[config.mk]
export PLATFORM = ihp-sg13g2
export DESIGN_NAME = mic_volume_meter
export DESIGN_NICKNAME = d
export VERILOG_FILES = /design/src/rtl/mic_volume_meter.sv
export SDC_FILE = /design/constraint.sdc
export NUM_CORES = 1
export LEC_CHECK = 0
export BUFFER_PORTS_ARGS = -buffer_cell sg13g2_buf_4
export CAP_MARGIN = 20
export CORE_MARGIN = 35
export CORE_UTILIZATION = 55
export DETAILED_ROUTE_END_ITERATION = 6
export PLACE_DENSITY = 0.76
export SLEW_MARGIN = 10
export SYNTH_ARGS = -nofsm -noshare
export SYNTH_HDL_FRONTEND = slang
export SYNTH_SLANG_ARGS = --single-unit
[constraint.sdc]
create_clock -name clk -period 4 [get_ports clk]
set_input_delay 0.4 -clock clk [delete_from_list [all_inputs] [get_ports clk]]
set_output_delay 0.4 -clock clk [all_outputs]
set_load 0.01 [all_outputs]
[src/rtl/mic_volume_meter.sv]
// Mic volume meter: converts 12-bit mic samples into a 4-bit LED level.
// It provides a live level (the top nibble of each sample) and a windowed
// peak-hold level with slow decay. mode_sel selects which level is output.
module mic_volume_meter #(
    parameter int unsigned WINDOW_SAMPLES = 4000,
    parameter int unsigned DECAY_WINDOWS  = 2
) (
    input  logic        clk,
    input  logic        rst_n,
    input  logic [11:0] mic_in,
    input  logic        sample_valid,
    input  logic        mode_sel,
    output logic [3:0]  volume_level,
    output logic        level_valid
);

    localparam int unsigned SAMPLE_W   = 12;
    localparam int unsigned LEVEL_W    = 4;
    localparam int unsigned WIN_CNT_W  = $clog2(WINDOW_SAMPLES);
    localparam int unsigned HOLD_CNT_W = $clog2(DECAY_WINDOWS) + 1;

    localparam logic [WIN_CNT_W-1:0]  WIN_LAST  = WIN_CNT_W'(WINDOW_SAMPLES - 1);
    localparam logic [HOLD_CNT_W-1:0] HOLD_LAST = HOLD_CNT_W'(DECAY_WINDOWS - 1);

    logic [LEVEL_W-1:0]    live_lvl;
    logic [SAMPLE_W-1:0]   win_max;
    logic [WIN_CNT_W-1:0]  win_cnt;
    logic [LEVEL_W-1:0]    peak_hold;
    logic [HOLD_CNT_W-1:0] hold_cnt;
    logic                  close_q;

    logic [SAMPLE_W-1:0]   sample_max_c;
    logic [LEVEL_W-1:0]    win_lvl_c;
    logic                  close_c;
    logic [LEVEL_W-1:0]    peak_dec_c;
    logic [LEVEL_W-1:0]    peak_nxt_c;
    logic [HOLD_CNT_W-1:0] hold_nxt_c;

    // Window maximum including the current sample, and the next peak-hold state.
    always_comb begin
        sample_max_c = win_max;
        if (mic_in > win_max) begin
            sample_max_c = mic_in;
        end
        win_lvl_c  = sample_max_c[SAMPLE_W-1 -: LEVEL_W];
        close_c    = sample_valid && (win_cnt == WIN_LAST);
        peak_dec_c = (peak_hold == '0) ? '0 : peak_hold - LEVEL_W'(1);
        peak_nxt_c = peak_hold;
        hold_nxt_c = hold_cnt;
        if (close_c) begin
            if (win_lvl_c >= peak_hold) begin
                peak_nxt_c = win_lvl_c;
                hold_nxt_c = '0;
            end else if (hold_cnt == HOLD_LAST) begin
                peak_nxt_c = (peak_dec_c > win_lvl_c) ? peak_dec_c : win_lvl_c;
                hold_nxt_c = '0;
            end else begin
                hold_nxt_c = hold_cnt + HOLD_CNT_W'(1);
            end
        end
    end

    // Live level tracks the top nibble of each accepted sample.
    always_ff @(posedge clk or negedge rst_n) begin
        if (!rst_n) begin
            live_lvl <= '0;
        end else if (sample_valid) begin
            live_lvl <= mic_in[SAMPLE_W-1 -: LEVEL_W];
        end
    end

    // Window counter and running maximum; both restart when the window closes.
    always_ff @(posedge clk or negedge rst_n) begin
        if (!rst_n) begin
            win_max <= '0;
            win_cnt <= '0;
        end else if (sample_valid) begin
            if (close_c) begin
                win_max <= '0;
                win_cnt <= '0;
            end else begin
                win_max <= sample_max_c;
                win_cnt <= win_cnt + WIN_CNT_W'(1);
            end
        end
    end

    // Peak hold with decay, plus a close flag that lines level_valid up with the output.
    always_ff @(posedge clk or negedge rst_n) begin
        if (!rst_n) begin
            peak_hold <= '0;
            hold_cnt  <= '0;
            close_q   <= 1'b0;
        end else begin
            peak_hold <= peak_nxt_c;
            hold_cnt  <= hold_nxt_c;
            close_q   <= close_c;
        end
    end

    // Output register: the selected level and the window-close pulse.
    always_ff @(posedge clk or negedge rst_n) begin
        if (!rst_n) begin
            volume_level <= '0;
            level_valid  <= 1'b0;
        end else begin
            volume_level <= mode_sel ? peak_hold : live_lvl;
            level_valid  <= close_q;
        end
    end

endmodule

## Yosys cells after proc, flatten, opt, wreduce, memory -nomap -nowiden

Index checks and enable logic that the tools add are counted.

- Add/sub/neg operators: 3
- Order comparisons: 3
- Equal/unequal tests: 2
- Multiplexer cells: 10
- Reductions and logical operators: 6

Operators by type and width:

| operator | count |
|---|---|
| $mux W12 | 3 |
| $mux W4 | 5 |
| $add A12 B1 Y12 const B | 1 |
| $eq A12 B12 Y1 const B | 1 |
| $gt A12 B12 Y1 | 1 |
| $ge A4 B4 Y1 | 1 |
| $gt A4 B4 Y1 | 1 |
| $logic_not A4 Y1 | 1 |
| $mux W2 | 2 |
| $reduce_and A2 Y1 | 2 |
| $reduce_bool A2 Y1 | 2 |
| $sub A4 B1 Y4 const B | 1 |
| $add A2 B1 Y2 const B | 1 |
| $eq A2 B1 Y1 const B | 1 |
| $logic_and A1 B1 Y1 | 1 |

- Register bits: 40
- Bits of input ports: 16
- Output and inout bits: 5
- Logic and storage cells: 33

## Longest topological paths before layout

Gate-level depths: netlist of the first run.

- Word-level depth: 6
- Gate-level depth with buffers: 14
- Gate-level depth less buffers: 11

## Worst setup path after synthesis of the first run

No wires, ideal clock.

- Path type: input-to-reg
- From: input port mic_in[9]
- To: register peak_hold[1]
- Setup time: 0.123 ns
- Arrival: 1.824 ns
- Required time: 3.877 ns
- Path slack: 2.054 ns
- Stages: 13
- Path buffers: 2
- Cell sequence: nand2b_2 nand4_1 or3_1 or2_1 o21ai_1 buf_4 mux2_2 a22oi_1 nand4_1 buf_4 a21o_1 o21ai_1 o21ai_1

- Cells in the longest elaborated chain, start to end: 6
- Elaborated cells on any way between the ends: 9
- Those cells by class: 3 x order compare; 4 x mux; 2 x reduce/logical

Ends and longest elaborated chain:

| what | RTL line | source |
|---|---|---|
| from (decl) | 10 | `input logic [11:0] mic_in,` |
| $gt A12 B12 Y1 | 42 | `if (mic_in > win_max) begin` |
| $mux W12 (*) | 42 |  |
| $gt A4 B4 Y1 | 55 | `peak_nxt_c = (peak_dec_c > win_lvl_c) ? peak_dec_c : win_lvl_c;` |
| $mux W4 | 55 |  |
| $mux W4 | 54 | `end else if (hold_cnt == HOLD_LAST) begin` |
| $mux W4 | 51 | `if (win_lvl_c >= peak_hold) begin` |
| to (signal assigned) | 95 | `peak_hold <= peak_nxt_c;` |
| to (decl) | 28 | `logic [LEVEL_W-1:0] peak_hold;` |

Every way passes the cells marked *; elsewhere a longest branch is shown, timed or not. The select of a mux whose other input is x is not followed.
A chain may end at the register's enable or synchronous reset.

## Worst setup path after layout of the first run

- From: input port mic_in[6]
- To: register peak_hold[1]

- Cells in the longest elaborated chain, start to end: 6
- Elaborated cells on any way between the ends: 9
- Those cells by class: 3 x order compare; 4 x mux; 2 x reduce/logical

Ends and longest elaborated chain:

| what | RTL line |
|---|---|
| $gt A12 B12 Y1 (*) | 42 |
| $mux W12 (*) | 42 |
| $gt A4 B4 Y1 | 55 |
| $mux W4 | 55 |
| $mux W4 | 54 |
| $mux W4 | 51 |

Marks and branches as above.

==> results of run 1 <==
[layout make-up]
| class | count | area [um2] | share of cell area, % |
|---|---|---|---|
| Clock buffer | 9 | 131 | 2.88 |
| Sequential cell | 40 | 1960 | 43.1 |
| Inverter | 17 | 92.5 | 2.04 |
| Timing Repair Buffer | 35 | 399 | 8.79 |
| Multi-Input combinational cell | 190 | 1960 | 43.1 |
[cells by family after synthesis]
logic type / count (synthesis) / synth area share (%)
AND/OR/NAND/NOR: 98 / 20.9
AO/OA/AOI/OAI: 58 / 13.6
flip-flops: 40 / 47.8
buffers and inverters: 25 / 4.42
XOR/XNOR: 21 / 7.43
multiplexers: 13 / 5.80
[critical path, stage by stage]
cell      delay (ps)
buf_4             60
xnor2_1          100
and3_1           100
a221oi_1         150
o21ai_1          130
o21ai_1          250
buf_1            200
mux2_2           250
a22oi_1           90
nand4_1          310
a21o_1           200
o21ai_1          110
o21ai_1           60
[stage by stage]
| stage | cells | power [uW] | util, % | worst slack, ps | hold WS, ps |
|---|---|---|---|---|---|
| 3_3_place_gp | 282 | 921 | 61.7 | 1520 | 184 |
| 6_report | 291 | 1090 | 63.6 | 1690 | 196 |
| 5_1_grt | 291 | 1140 | 63.6 | 1520 | 200 |
| 4_1_cts | 291 | 1100 | 63.6 | 1700 | 195 |
| 2_1_floorplan | 255 | 872 | - | 2050 | 184 |
| 3_5_place_dp | 282 | 927 | 61.7 | 1460 | 184 |
[path summary, 6_finish.rpt]
path,endpoint,slack (ps)
worst min-delay path,level_valid,200
worst max register to register,peak_hold[1],1710
min in group asynchronous,win_cnt[8],360
worst max-delay path,peak_hold[1],1690
worst min register to register,level_valid,200
max in group asynchronous,live_lvl[1],2790
[report_power, final]
part	switching [uW]	internal, uW
clock	86.1	82.3
sequential	51.2	655
combinational	106	109
total	243	847
[state kept, by name (all words and copies together), names as in the netlist]
register      cells
close_q           1
win_max          12
peak_hold         4
live_lvl          4
hold_cnt          2
win_cnt          12
volume_level      4
level_valid       1
[cells in the mapped netlist]
cell | number | area share [%]
a21oi_1 | 18 | 4.0
xnor2_1 | 17 | 6.0
buf_1 | 5 | 0.88
or3_1 | 1 | 0.31
nor3_1 | 3 | 0.66
and3_1 | 5 | 1.5
a221oi_1 | 4 | 1.4
nor2_1 | 21 | 3.7
or2_1 | 1 | 0.22
nor3_2 | 1 | 0.40
or4_1 | 2 | 0.71
mux2_2 | 1 | 0.49
and2_1 | 1 | 0.22
nand4_1 | 7 | 1.9
nand2b_2 | 1 | 0.35
xor2_1 | 4 | 1.4
nand2_1 | 30 | 5.3
o21ai_1 | 32 | 7.1
nand2b_1 | 9 | 2.0
nand3_1 | 11 | 2.4
buf_4 | 2 | 0.71
dfrbpq_1 | 40 | 48
nor2b_1 | 3 | 0.66
buf_8 | 1 | 0.58
nor4_1 | 2 | 0.53
mux2_1 | 12 | 5.3
inv_1 | 17 | 2.3
a21o_1 | 2 | 0.62
a22oi_1 | 2 | 0.53
[metal layers]
| layer | GRT usage (%) | share of wire [%] |
|---|---|---|
| Metal2 | 9.17 | 54 |
| Metal3 | 6.62 | 46 |
| Metal4 | 0 | 0.62 |
| Metal5 | 0 | 0 |
==> metrics.md, run 1 <==
| Metric | Value |
|---|---|
| Status | complete, no violations |
| CTS tree | done |
| Sequential share of the synthesized area | 47.8% |
| WHS Path Cells | 0 |
| Share of layout cells above drive strength 1 | 11.0% |
| Finished Cell Area | 0.00454 mm2 |
| Via-to-Cell Ratio | 6.26 |
| Worst Setup Start Kind | input port |
| Clock skew | 4.24 ps |
| Beginning of the worst register-to-register path | win_max[10] |
| Setup Fix Bufs, Post-CTS | 0 |
| Pwr/cell area | 240 mW/mm2 |
| CTS resizes | 0 |
| # Taps | 0 |
| Distinct cell type count after synthesis | 29 |
| Area of the die | 0.0244 mm2 |
| RSZ-0062 raised after global routing | false |
| Detailed Route WL | 6.90 mm |
| CP Data Required Time | 4110 ps |
| CP Capture Type | flop |
| Max-fanout violation count | 0 |
| Iteration-0 DRC Markers | 60 |
| Synth Cell Area | 0.00410 mm2 |
| CTS Buffer Depth | 2 |
| Global placement routability congestion | 0.484 |
| Register bit total from synthesis | 40 |
| Vias in the first global route | 1837 |
| DRT Pass-1 Iters | 4 |
| Most frequent cells in the layout | dfrbpq_1 (40), o21ai_1 (32), nand2_1 (30), buf_4 (29), nor2_1 (21) |
| Hold buffer count at CTS | 0 |
| Max Slew Vio Count | 0 |
| Max Freq | 0.434 GHz |
| Synth warn | 1 |
| GRT Total Usage | 3.88% |
| Fillers | 375 |
| Final setup violating endpoints | 0 |
| Die Ht | 156 um |
| Worst-margin pin slew | 365 ps |
| DRC viols | 0 |
| Setup TNS | 0 ps |
| Hold Path Class | reg2reg |
| Routed len/inst | 23.7 um |
| Clk root buf | buf_4 |
| Syn Inst Count | 255 |
| Routed wl Metal3 | 3.15 mm |
| CTS Buf Count | 9 |
| Global-route wire length before repair | 10.7 mm |
| Post-DRT Antenna Nets | 0 |
| Maxcap violations | 0 |
| Leading cell type in the layout, fill and taps excluded | dfrbpq_1 |
| Clk slew on worst S/H paths | 40 ps |
| Initial antenna violation count | 0 |
| H-Tree Depth | 3 |
| Leakage power | 0.185 uW |
| Syn_nets | 271 |
| Crit Path Max Fanout | 7 |
| Synth-to-Final Area Change | 10.8% |
| Pin count of the biggest net entering global routing | 9 |
| Final global-route overflow total | 0 |
| Final hold violation count | 0 |
| Clock latency on the worst-skew pair | 230 ps |
| Metal4 routed WL | 43 um |
| Nets | 309 |
| Crit path DAT | 2410 ps |
| Vias | 1823 |
| Final min period | 2310 ps |
| Die X | 156 um |
| Crit Path Category | in2reg |
| Worst VDD drop | 0.00207 V |
| Hold Startpoint | close_q |
| PortBufs | 20 |
| Metal2 WL | 3.70 mm |
| Core ar. | 0.00715 mm2 |
| FP Rows | 22 |
| Slew HR | 85.4% |
| Initial core utilization | 57.4% |
| Post-DP HPWL | 5.33 mm |
| Avg Inst Size Synth | 16.1 um2 |
| DP Area | 0.00441 mm2 |
| R2R cell count | 12 |
| I/O pin total | 21 |
| Fin crit share | 57.6% |
| Clock sink count | 40 |
| # diodes | 0 |
| Critical Path Start | mic_in[6] |
No activity file was read; power rests on OpenSTA's default activity.
==> inputs of run 2 (changes only) <==
==> constraint.sdc (replaced) <==
create_clock -name clk -period 2.2 [get_ports clk]
set_input_delay 0.22 -clock clk [delete_from_list [all_inputs] [get_ports clk]]
set_output_delay 0.22 -clock clk [all_outputs]
set_load 0.01 [all_outputs]
==> metrics.md, run 2 (same netlist as run 1, synthesis figures left out) <==
| Metric | Value |
|---|---|
| # Taps | 0 (unchanged) |
| Global placement routability congestion | 0.492 (+1.5%) |
| R2R cell count | 12 (unchanged) |
| Post-DRT Antenna Nets | 0 (unchanged) |
| Top Registers | win_cnt: 12 flops, win_max: 12 flops |
| PortBufs | 20 (unchanged) |
| Worst Setup Start Kind | flop |
| CP top delay family | simple AND/OR/NAND/NOR gates |
| Max Slew Vio Count | 0 (unchanged) |
| Clk slew on worst S/H paths | 40 ps (about the same) |
| FP Rows | 22 (unchanged) |
| Core ar. | 0.00715 mm2 (unchanged) |
| Via-to-Cell Ratio | 6.38 (+1.8%) |
| CTS Buf Count | 9 (unchanged) |
| CTS tree | done |
| Metal2 WL | 3.72 mm (+0.32%) |
| Final hold violation count | 0 (unchanged) |
| WHS Path Cells | 3 (+3) |
| GRT Total Usage | 3.92% (+0.040 points) |
| Die Ht | 156 um (unchanged) |
| Share of layout cells above drive strength 1 | 10.8% (-0.22 points) |
| DRT Pass-1 Iters | 4 (unchanged) |
| Largest stage delay on the critical path | 230 ps (-80 ps) |
| Die X | 156 um (unchanged) |
| Vias | 1895 (+3.9%) |
| DP Area | 0.00443 mm2 (+0.33%) |
| Clk root buf | buf_4 |
| Area of the die | 0.0244 mm2 (unchanged) |
| Vias in the first global route | 1861 (+1.3%) |
| Slew HR | 87.3% (+1.8 points) |
| Cells after DPL | 284 (+0.71%) |
| FF-to-FF End | peak_hold[0] |
| Initial core utilization | 57.4% (unchanged) |
| CTS Buffer Depth | 2 (unchanged) |
| # diodes | 0 (unchanged) |
| Multi-input combinational cell area | 0.00196 mm2 (unchanged) |
| Finished Cell Area | 0.00458 mm2 (+0.96%) |
| Iteration-0 DRC Markers | 97 (+62%) |
| Max Freq | 0.479 GHz |
| Worst-margin pin slew | 319 ps (-46.1 ps) |
| Hold buffer count at CTS | 0 (unchanged) |
| Pwr/cell area | 435 mW/mm2 (+81%) |
| End point of the critical path | peak_hold[0] |
| Synth-to-Final Area Change | 11.8% |
| Crit Path Category | reg2reg |
| Clock latency on the worst-skew pair | 230 ps (about the same) |
| Crit Path Max Fanout | 5 (-2) |
| CP Capture Type | flop |
| Clock skew | 6.95 ps (+2.70 ps) |
| Pin count of the biggest net entering global routing | 9 (unchanged) |
| Buf+Inv Stages, Crit Path | 1 (-1) |
| H-Tree Depth | 3 (unchanged) |
| Final core occ | 64.2% (+0.61 points) |
| Leakage power | 0.183 uW (-1.1%) |
| Metal4 routed WL | 196 um (+360%) |
| Final setup violating endpoints | 0 (unchanged) |
| Register Area | 0.00196 mm2 (unchanged) |
| Status | complete, no violations |
| Flop2flop setup slack | 110 ps (-1600 ps) |
| CP Data Required Time | 2300 ps (-1810 ps) |
| Crit path DAT | 2190 ps (-220 ps) |
| Clock sink count | 40 (unchanged) |
| Most used cell, CP | nand3_1 |
| Levels on crit path | 12 (-1) |
| Hold Startpoint | mic_in[1] |
| Slowest stage cell, crit path | dfrbpq_1 |
| Leading cell type in the layout, fill and taps excluded | dfrbpq_1 |
| Beginning of the worst register-to-register path | win_max[11] |
| Global-route wire length before repair | 11.0 mm (+2.7%) |
| I/O pin total | 21 (unchanged) |
| Fin crit share | 94.9% |
| DRC viols | 0 (unchanged) |
| Worst VDD drop | 0.00373 V (+81%) |
| Routed wl Metal3 | 3.08 mm (-2.2%) |
| Post-DP HPWL | 5.47 mm (+2.6%) |
| Most frequent cells in the layout | dfrbpq_1 (40), o21ai_1 (32), nand2_1 (30), buf_4 (29) |
| Hold Path Class | in2reg |
| Worst setup margin | 111 ps (-1580 ps) |
| Maxcap violations | 0 (unchanged) |
| Pwr Total | 2000 uW (+83%) |
| CTS resizes | 0 (unchanged) |
| Max-fanout violation count | 0 (unchanged) |
| CP cell instances | xnor2_1 > nand4_1 > or3_1 > nor3_2 > o21ai_1 > buf_1 > mux2_1 > nand3_1 > and3_1 > a221oi_1 > or4_1 > nand3_1 |
| Initial antenna violation count | 0 (unchanged) |
| Critical Path Start | win_max[11] |
| Setup Fix Bufs, Post-CTS | 0 (unchanged) |
| Detailed Route WL | 7.01 mm (+1.7%) |
| Routed len/inst | 23.6 um (-0.37%) |
| Final global-route overflow total | 0 (unchanged) |
| Final Non-Filler Cells | 297 (+2.1%) |
| Fillers | 373 (-0.53%) |
| Final min period | 2090 ps |
| Dpl ws | -6.96 ps (-1470 ps) |
| Nets | 315 (+1.9%) |
-- run 2: cell types whose count changed in the layout (fill, tap and decap cells not counted), sizes merged --
cell  change
buf       +6
-- run 2: worst register-to-register path, delay by kind of cell (launching register included) --
| kind | cells | stage delay [ps] |
|---|---|---|
| XOR/XNOR | 1 | 120 |
| buffers and inverters | 1 | 120 |
| multiplexers | 1 | 150 |
| AO/OA/AOI/OAI | 2 | 380 |
| AND/OR/NAND/NOR | 7 | 980 |
| flip-flops | 1 | 230 |
-- run 2: worst min-delay path by stage --
stage	end
2_1_floorplan	level_valid
4_1_cts	win_max[5]
5_1_grt	win_max[5]
3_5_place_dp	level_valid
6_report	win_max[1]
3_3_place_gp	level_valid
-- run 2: area by class of cell --
class,instances,area share [%]
Clock buffer,9,2.85
Sequential cell,40,42.7
Inverter,17,2.02
Timing Repair Buffer,41,9.66
Multi-Input combinational cell,190,42.7
-- run 2: per-layer routing --
layer	GRT usage, %	share of wire (%)	vias to the layer above
Metal5	0	0.30	-
Metal4	0	2.8	2
Metal3	6.22	44	38
Metal2	9.87	53	862
Metal1	-	-	993
-- run 2: report_power, final --
group	switching [uW]	internal [uW]	total, uW
logic	200	207	407
registers	92.9	1190	1280
clock network	155	150	305
-- run 2: stage by stage --
step                      setup TNS [ps]  hold WS (ps)
after global routing               -14.2           155
after floorplan                        0           184
after global placement                 0           184
after CTS                              0           168
final                                  0           173
after detailed placement           -6.96           186
==> inputs of run 3 (changes only) <==
--- a/config.mk
+++ b/config.mk
@@ -5,6 +5,7 @@
 export SDC_FILE = /design/constraint.sdc
 export NUM_CORES = 1
 export LEC_CHECK = 0
+export ABC_AREA = 1
 export BUFFER_PORTS_ARGS = -buffer_cell sg13g2_buf_4
 export CAP_MARGIN = 20
 export CORE_MARGIN = 35
==> metrics.md, run 3 <==
| Metric | Value |
|---|---|
| Synth Cell Area | 0.00409 mm2 (-0.22%) |
| Dominant cell type by area after synthesis | dfrbpq_1 |
| CTS tree | done |
| # Taps | 0 (unchanged) |
| Share of layout cells above drive strength 1 | 15.3% (+4.6 points) |
| Syn Inst Count | 303 (+19%) |
| Vias in the first global route | 1948 (+4.7%) |
| Clock skew | 6.22 ps (-0.729 ps) |
| Register bit total from synthesis | 40 (unchanged) |
| Vias | 1887 (-0.42%) |
| PortBufs | 20 (unchanged) |
| CP Capture Type | flop |
| Leading cell type in the layout, fill and taps excluded | nand2_1 |
| Ys flop type | dfrbpq_1 |
| Post-DP HPWL | 5.29 mm (-3.2%) |
| Crit Path Category | reg2reg |
| Nets | 357 (+13%) |
| Setup Fix Bufs, Post-CTS | 0 (unchanged) |
| Area of the die | 0.0244 mm2 (-0.12%) |
| Max-fanout violation count | 0 (unchanged) |
| Fin crit share | 75.4% (-20 points) |
| # diodes | 0 (unchanged) |
| Synth warn | 1 (unchanged) |
| Final core occ | 63.9% (-0.30 points) |
| Compound-gate portion of the synthesized area | 8.25% (-5.4 points) |
| Final setup violating endpoints | 0 (unchanged) |
| Worst-margin pin slew | 310 ps (-9.12 ps) |
| Post-synthesis mux area share | 0% (-5.8 points) |
| Clk root buf | buf_4 |
| CTS resizes | 0 (unchanged) |
| CTS Buf Count | 9 (unchanged) |
| Routed len/inst | 20.0 um (-15%) |
| Distinct cell type count after synthesis | 23 (-21%) |
| H-Tree Depth | 3 (unchanged) |
| Maxcap violations | 0 (unchanged) |
| Die Ht | 156 um (about the same) |
| Post-DRT Antenna Nets | 0 (unchanged) |
| Final Non-Filler Cells | 339 (+14%) |
| Most frequent cells after synthesis | nand2_1 (78), inv_1 (43), dfrbpq_1 (40) |
| Initial antenna violation count | 0 (unchanged) |
| Pin count of the biggest net entering global routing | 9 (unchanged) |
| Clock sink count | 40 (unchanged) |
| RSZ-0062 raised after global routing | false |
| Xor/xnor share of the synthesized area | 3.19% (-4.2 points) |
| Max Freq | 0.602 GHz (+26%) |
| Area share of the largest cell type after synthesis | 47.9% (+0.11 points) |
| Core ar. | 0.00715 mm2 (unchanged) |
| Status | complete, no violations |
| Syn_nets | 319 (+18%) |
| GRT Total Usage | 3.91% (-0.014 points) |
| Global placement routability congestion | 0.480 (-2.4%) |
| Top Registers | win_cnt: 12 flops, win_max: 12 flops |
| Cells after DPL | 330 (+16%) |
| Crit path DAT | 1780 ps (-410 ps) |
| Setup TNS | 0 ps (unchanged) |
| Pwr/cell area | 449 mW/mm2 (+3.1%) |
| Main combinational cell family by area after synthesis | simple AND/OR/NAND/NOR gates |
| Slew HR | 87.6% (+0.36 points) |
| Ranking of synthesized cells by area | dfrbpq_1 (48%), nand2_1 (14%), inv_1 (5.7%) |
| Hold buffer count at CTS | 0 (unchanged) |
| Clock latency on the worst-skew pair | 230 ps (about the same) |
| Max Slew Vio Count | 0 (unchanged) |
| Most frequent cells in the layout | nand2_1 (78), inv_1 (43), dfrbpq_1 (40), nor2_1 (29), buf_4 (29) |
| DRC viols | 0 (unchanged) |
| Initial core utilization | 57.3% (-0.13 points) |
| Worst VDD drop | 0.00485 V (+30%) |
| Fillers | 393 (+5.4%) |
| CP Data Required Time | 2320 ps (+20 ps) |
| Iteration-0 DRC Markers | 112 (+15%) |
| Via-to-Cell Ratio | 5.57 (-13%) |
| CTS Buffer Depth | 2 (unchanged) |
| Final hold violation count | 0 (unchanged) |
| Final global-route overflow total | 0 (unchanged) |
| Most common cell in the netlist | nand2_1 |
| Final min period | 1660 ps (-429 ps) |
| I/O pin total | 21 (unchanged) |
| Synth-to-Final Area Change | 11.5% |
| Sequential share of the synthesized area | 47.9% (+0.11 points) |
| Die X | 156 um (about the same) |
| Leakage power | 0.182 uW (-0.65%) |
| Hold Path Class | in2reg |
| Worst Setup Start Kind | flop |
| Detailed Route WL | 6.76 mm (-3.5%) |
| Global-route wire length before repair | 11.0 mm (-0.65%) |
| Crit Path Max Fanout | 6 (+1) |
| DRT Pass-1 Iters | 4 (unchanged) |
| Clk slew on worst S/H paths | 40 ps (about the same) |
| FP Rows | 22 (unchanged) |
| Avg Inst Size Synth | 13.5 um2 (-16%) |
| Simple-Gate Fraction of Synth Area | 34.2% (+13 points) |
-- run 3: cell count changes in the layout (fill, tap and decap cells not counted), moves of 6 or more --
cell,before,now
nor2_1,21,29
nand2_1,30,78
nand4_1,7,0
xnor2_1,17,2
buf_1,21,9
nand2_2,0,18
nand2b_1,9,1
mux2_1,12,0
o21ai_1,32,23
nand3_1,11,17
inv_1,17,43
-- run 3: through the flow --
step | worst slack (ps) | hold WS [ps] | instance area, um2 | total power (uW)
floorplan | 721 | 184 | 4090 | 1620
global placement | 479 | 185 | 4430 | 1730
detailed placement | 455 | 184 | 4430 | 1740
CTS | 535 | 152 | 4560 | 2050
global route | 366 | 140 | 4560 | 2160
finish | 540 | 159 | 4560 | 2050
-- run 3: where the power goes --
part | total [uW] | internal, uW | switching, uW
Sequential | 1270 | 1200 | 63.6
Clock | 314 | 150 | 164
Combinational | 468 | 184 | 284
-- run 3: metal layers --
metal   up-vias  wire length [um]  GRT usage, %
Metal1     1050                 -             -
Metal2      812              3610          9.50
Metal3       25              3000          6.45
Metal4        0               157             0
Metal5        -                 0             0
-- run 3: path summary, 6_finish.rpt --
kind	start	cells after the start	slack [ps]	to
max in group asynchronous	rst_n	3	1490	win_cnt[1]
worst min register to register	close_q	0	190	level_valid
worst min-delay path	mic_in[3]	3	160	win_max[3]
worst max register to register	win_max[8]	17	540	peak_hold[1]
worst max-delay path	win_max[8]	17	540	peak_hold[1]
min in group asynchronous	rst_n	1	200	win_cnt[7]
-- run 3: area by class of cell --
type	count	area [um2]	share of cell area, %
sequential	40	1960	42.9
clock buffer	9	131	2.86
timing repair buffer	29	356	7.79
multi-input combinational	216	1870	41.0
inverter	45	249	5.45
-- run 3: cells by family (layout without fill, tap and decap cells) --
family | count (synthesis) | after routing
compound gates | 37 | 37
flops | 40 | 40
xor+xnor | 9 | 9
simple gates | 170 | 170
buf+inv | 47 | 83
-- run 3: worst max-delay path: stages, from the launching register on --
cell	delay [ps]
dfrbpq_1	200
inv_1	70
nand2_1	50
and2_1	100
nand3_1	100
nor2_2	80
nand3_1	170
nand3_1	130
nand2_2	100
nor2_1	70
nor2_1	50
nand2_1	30
nand2_1	80
nand3_1	60
nand2_2	100
inv_2	70
nand2_2	60
nand2_2	30
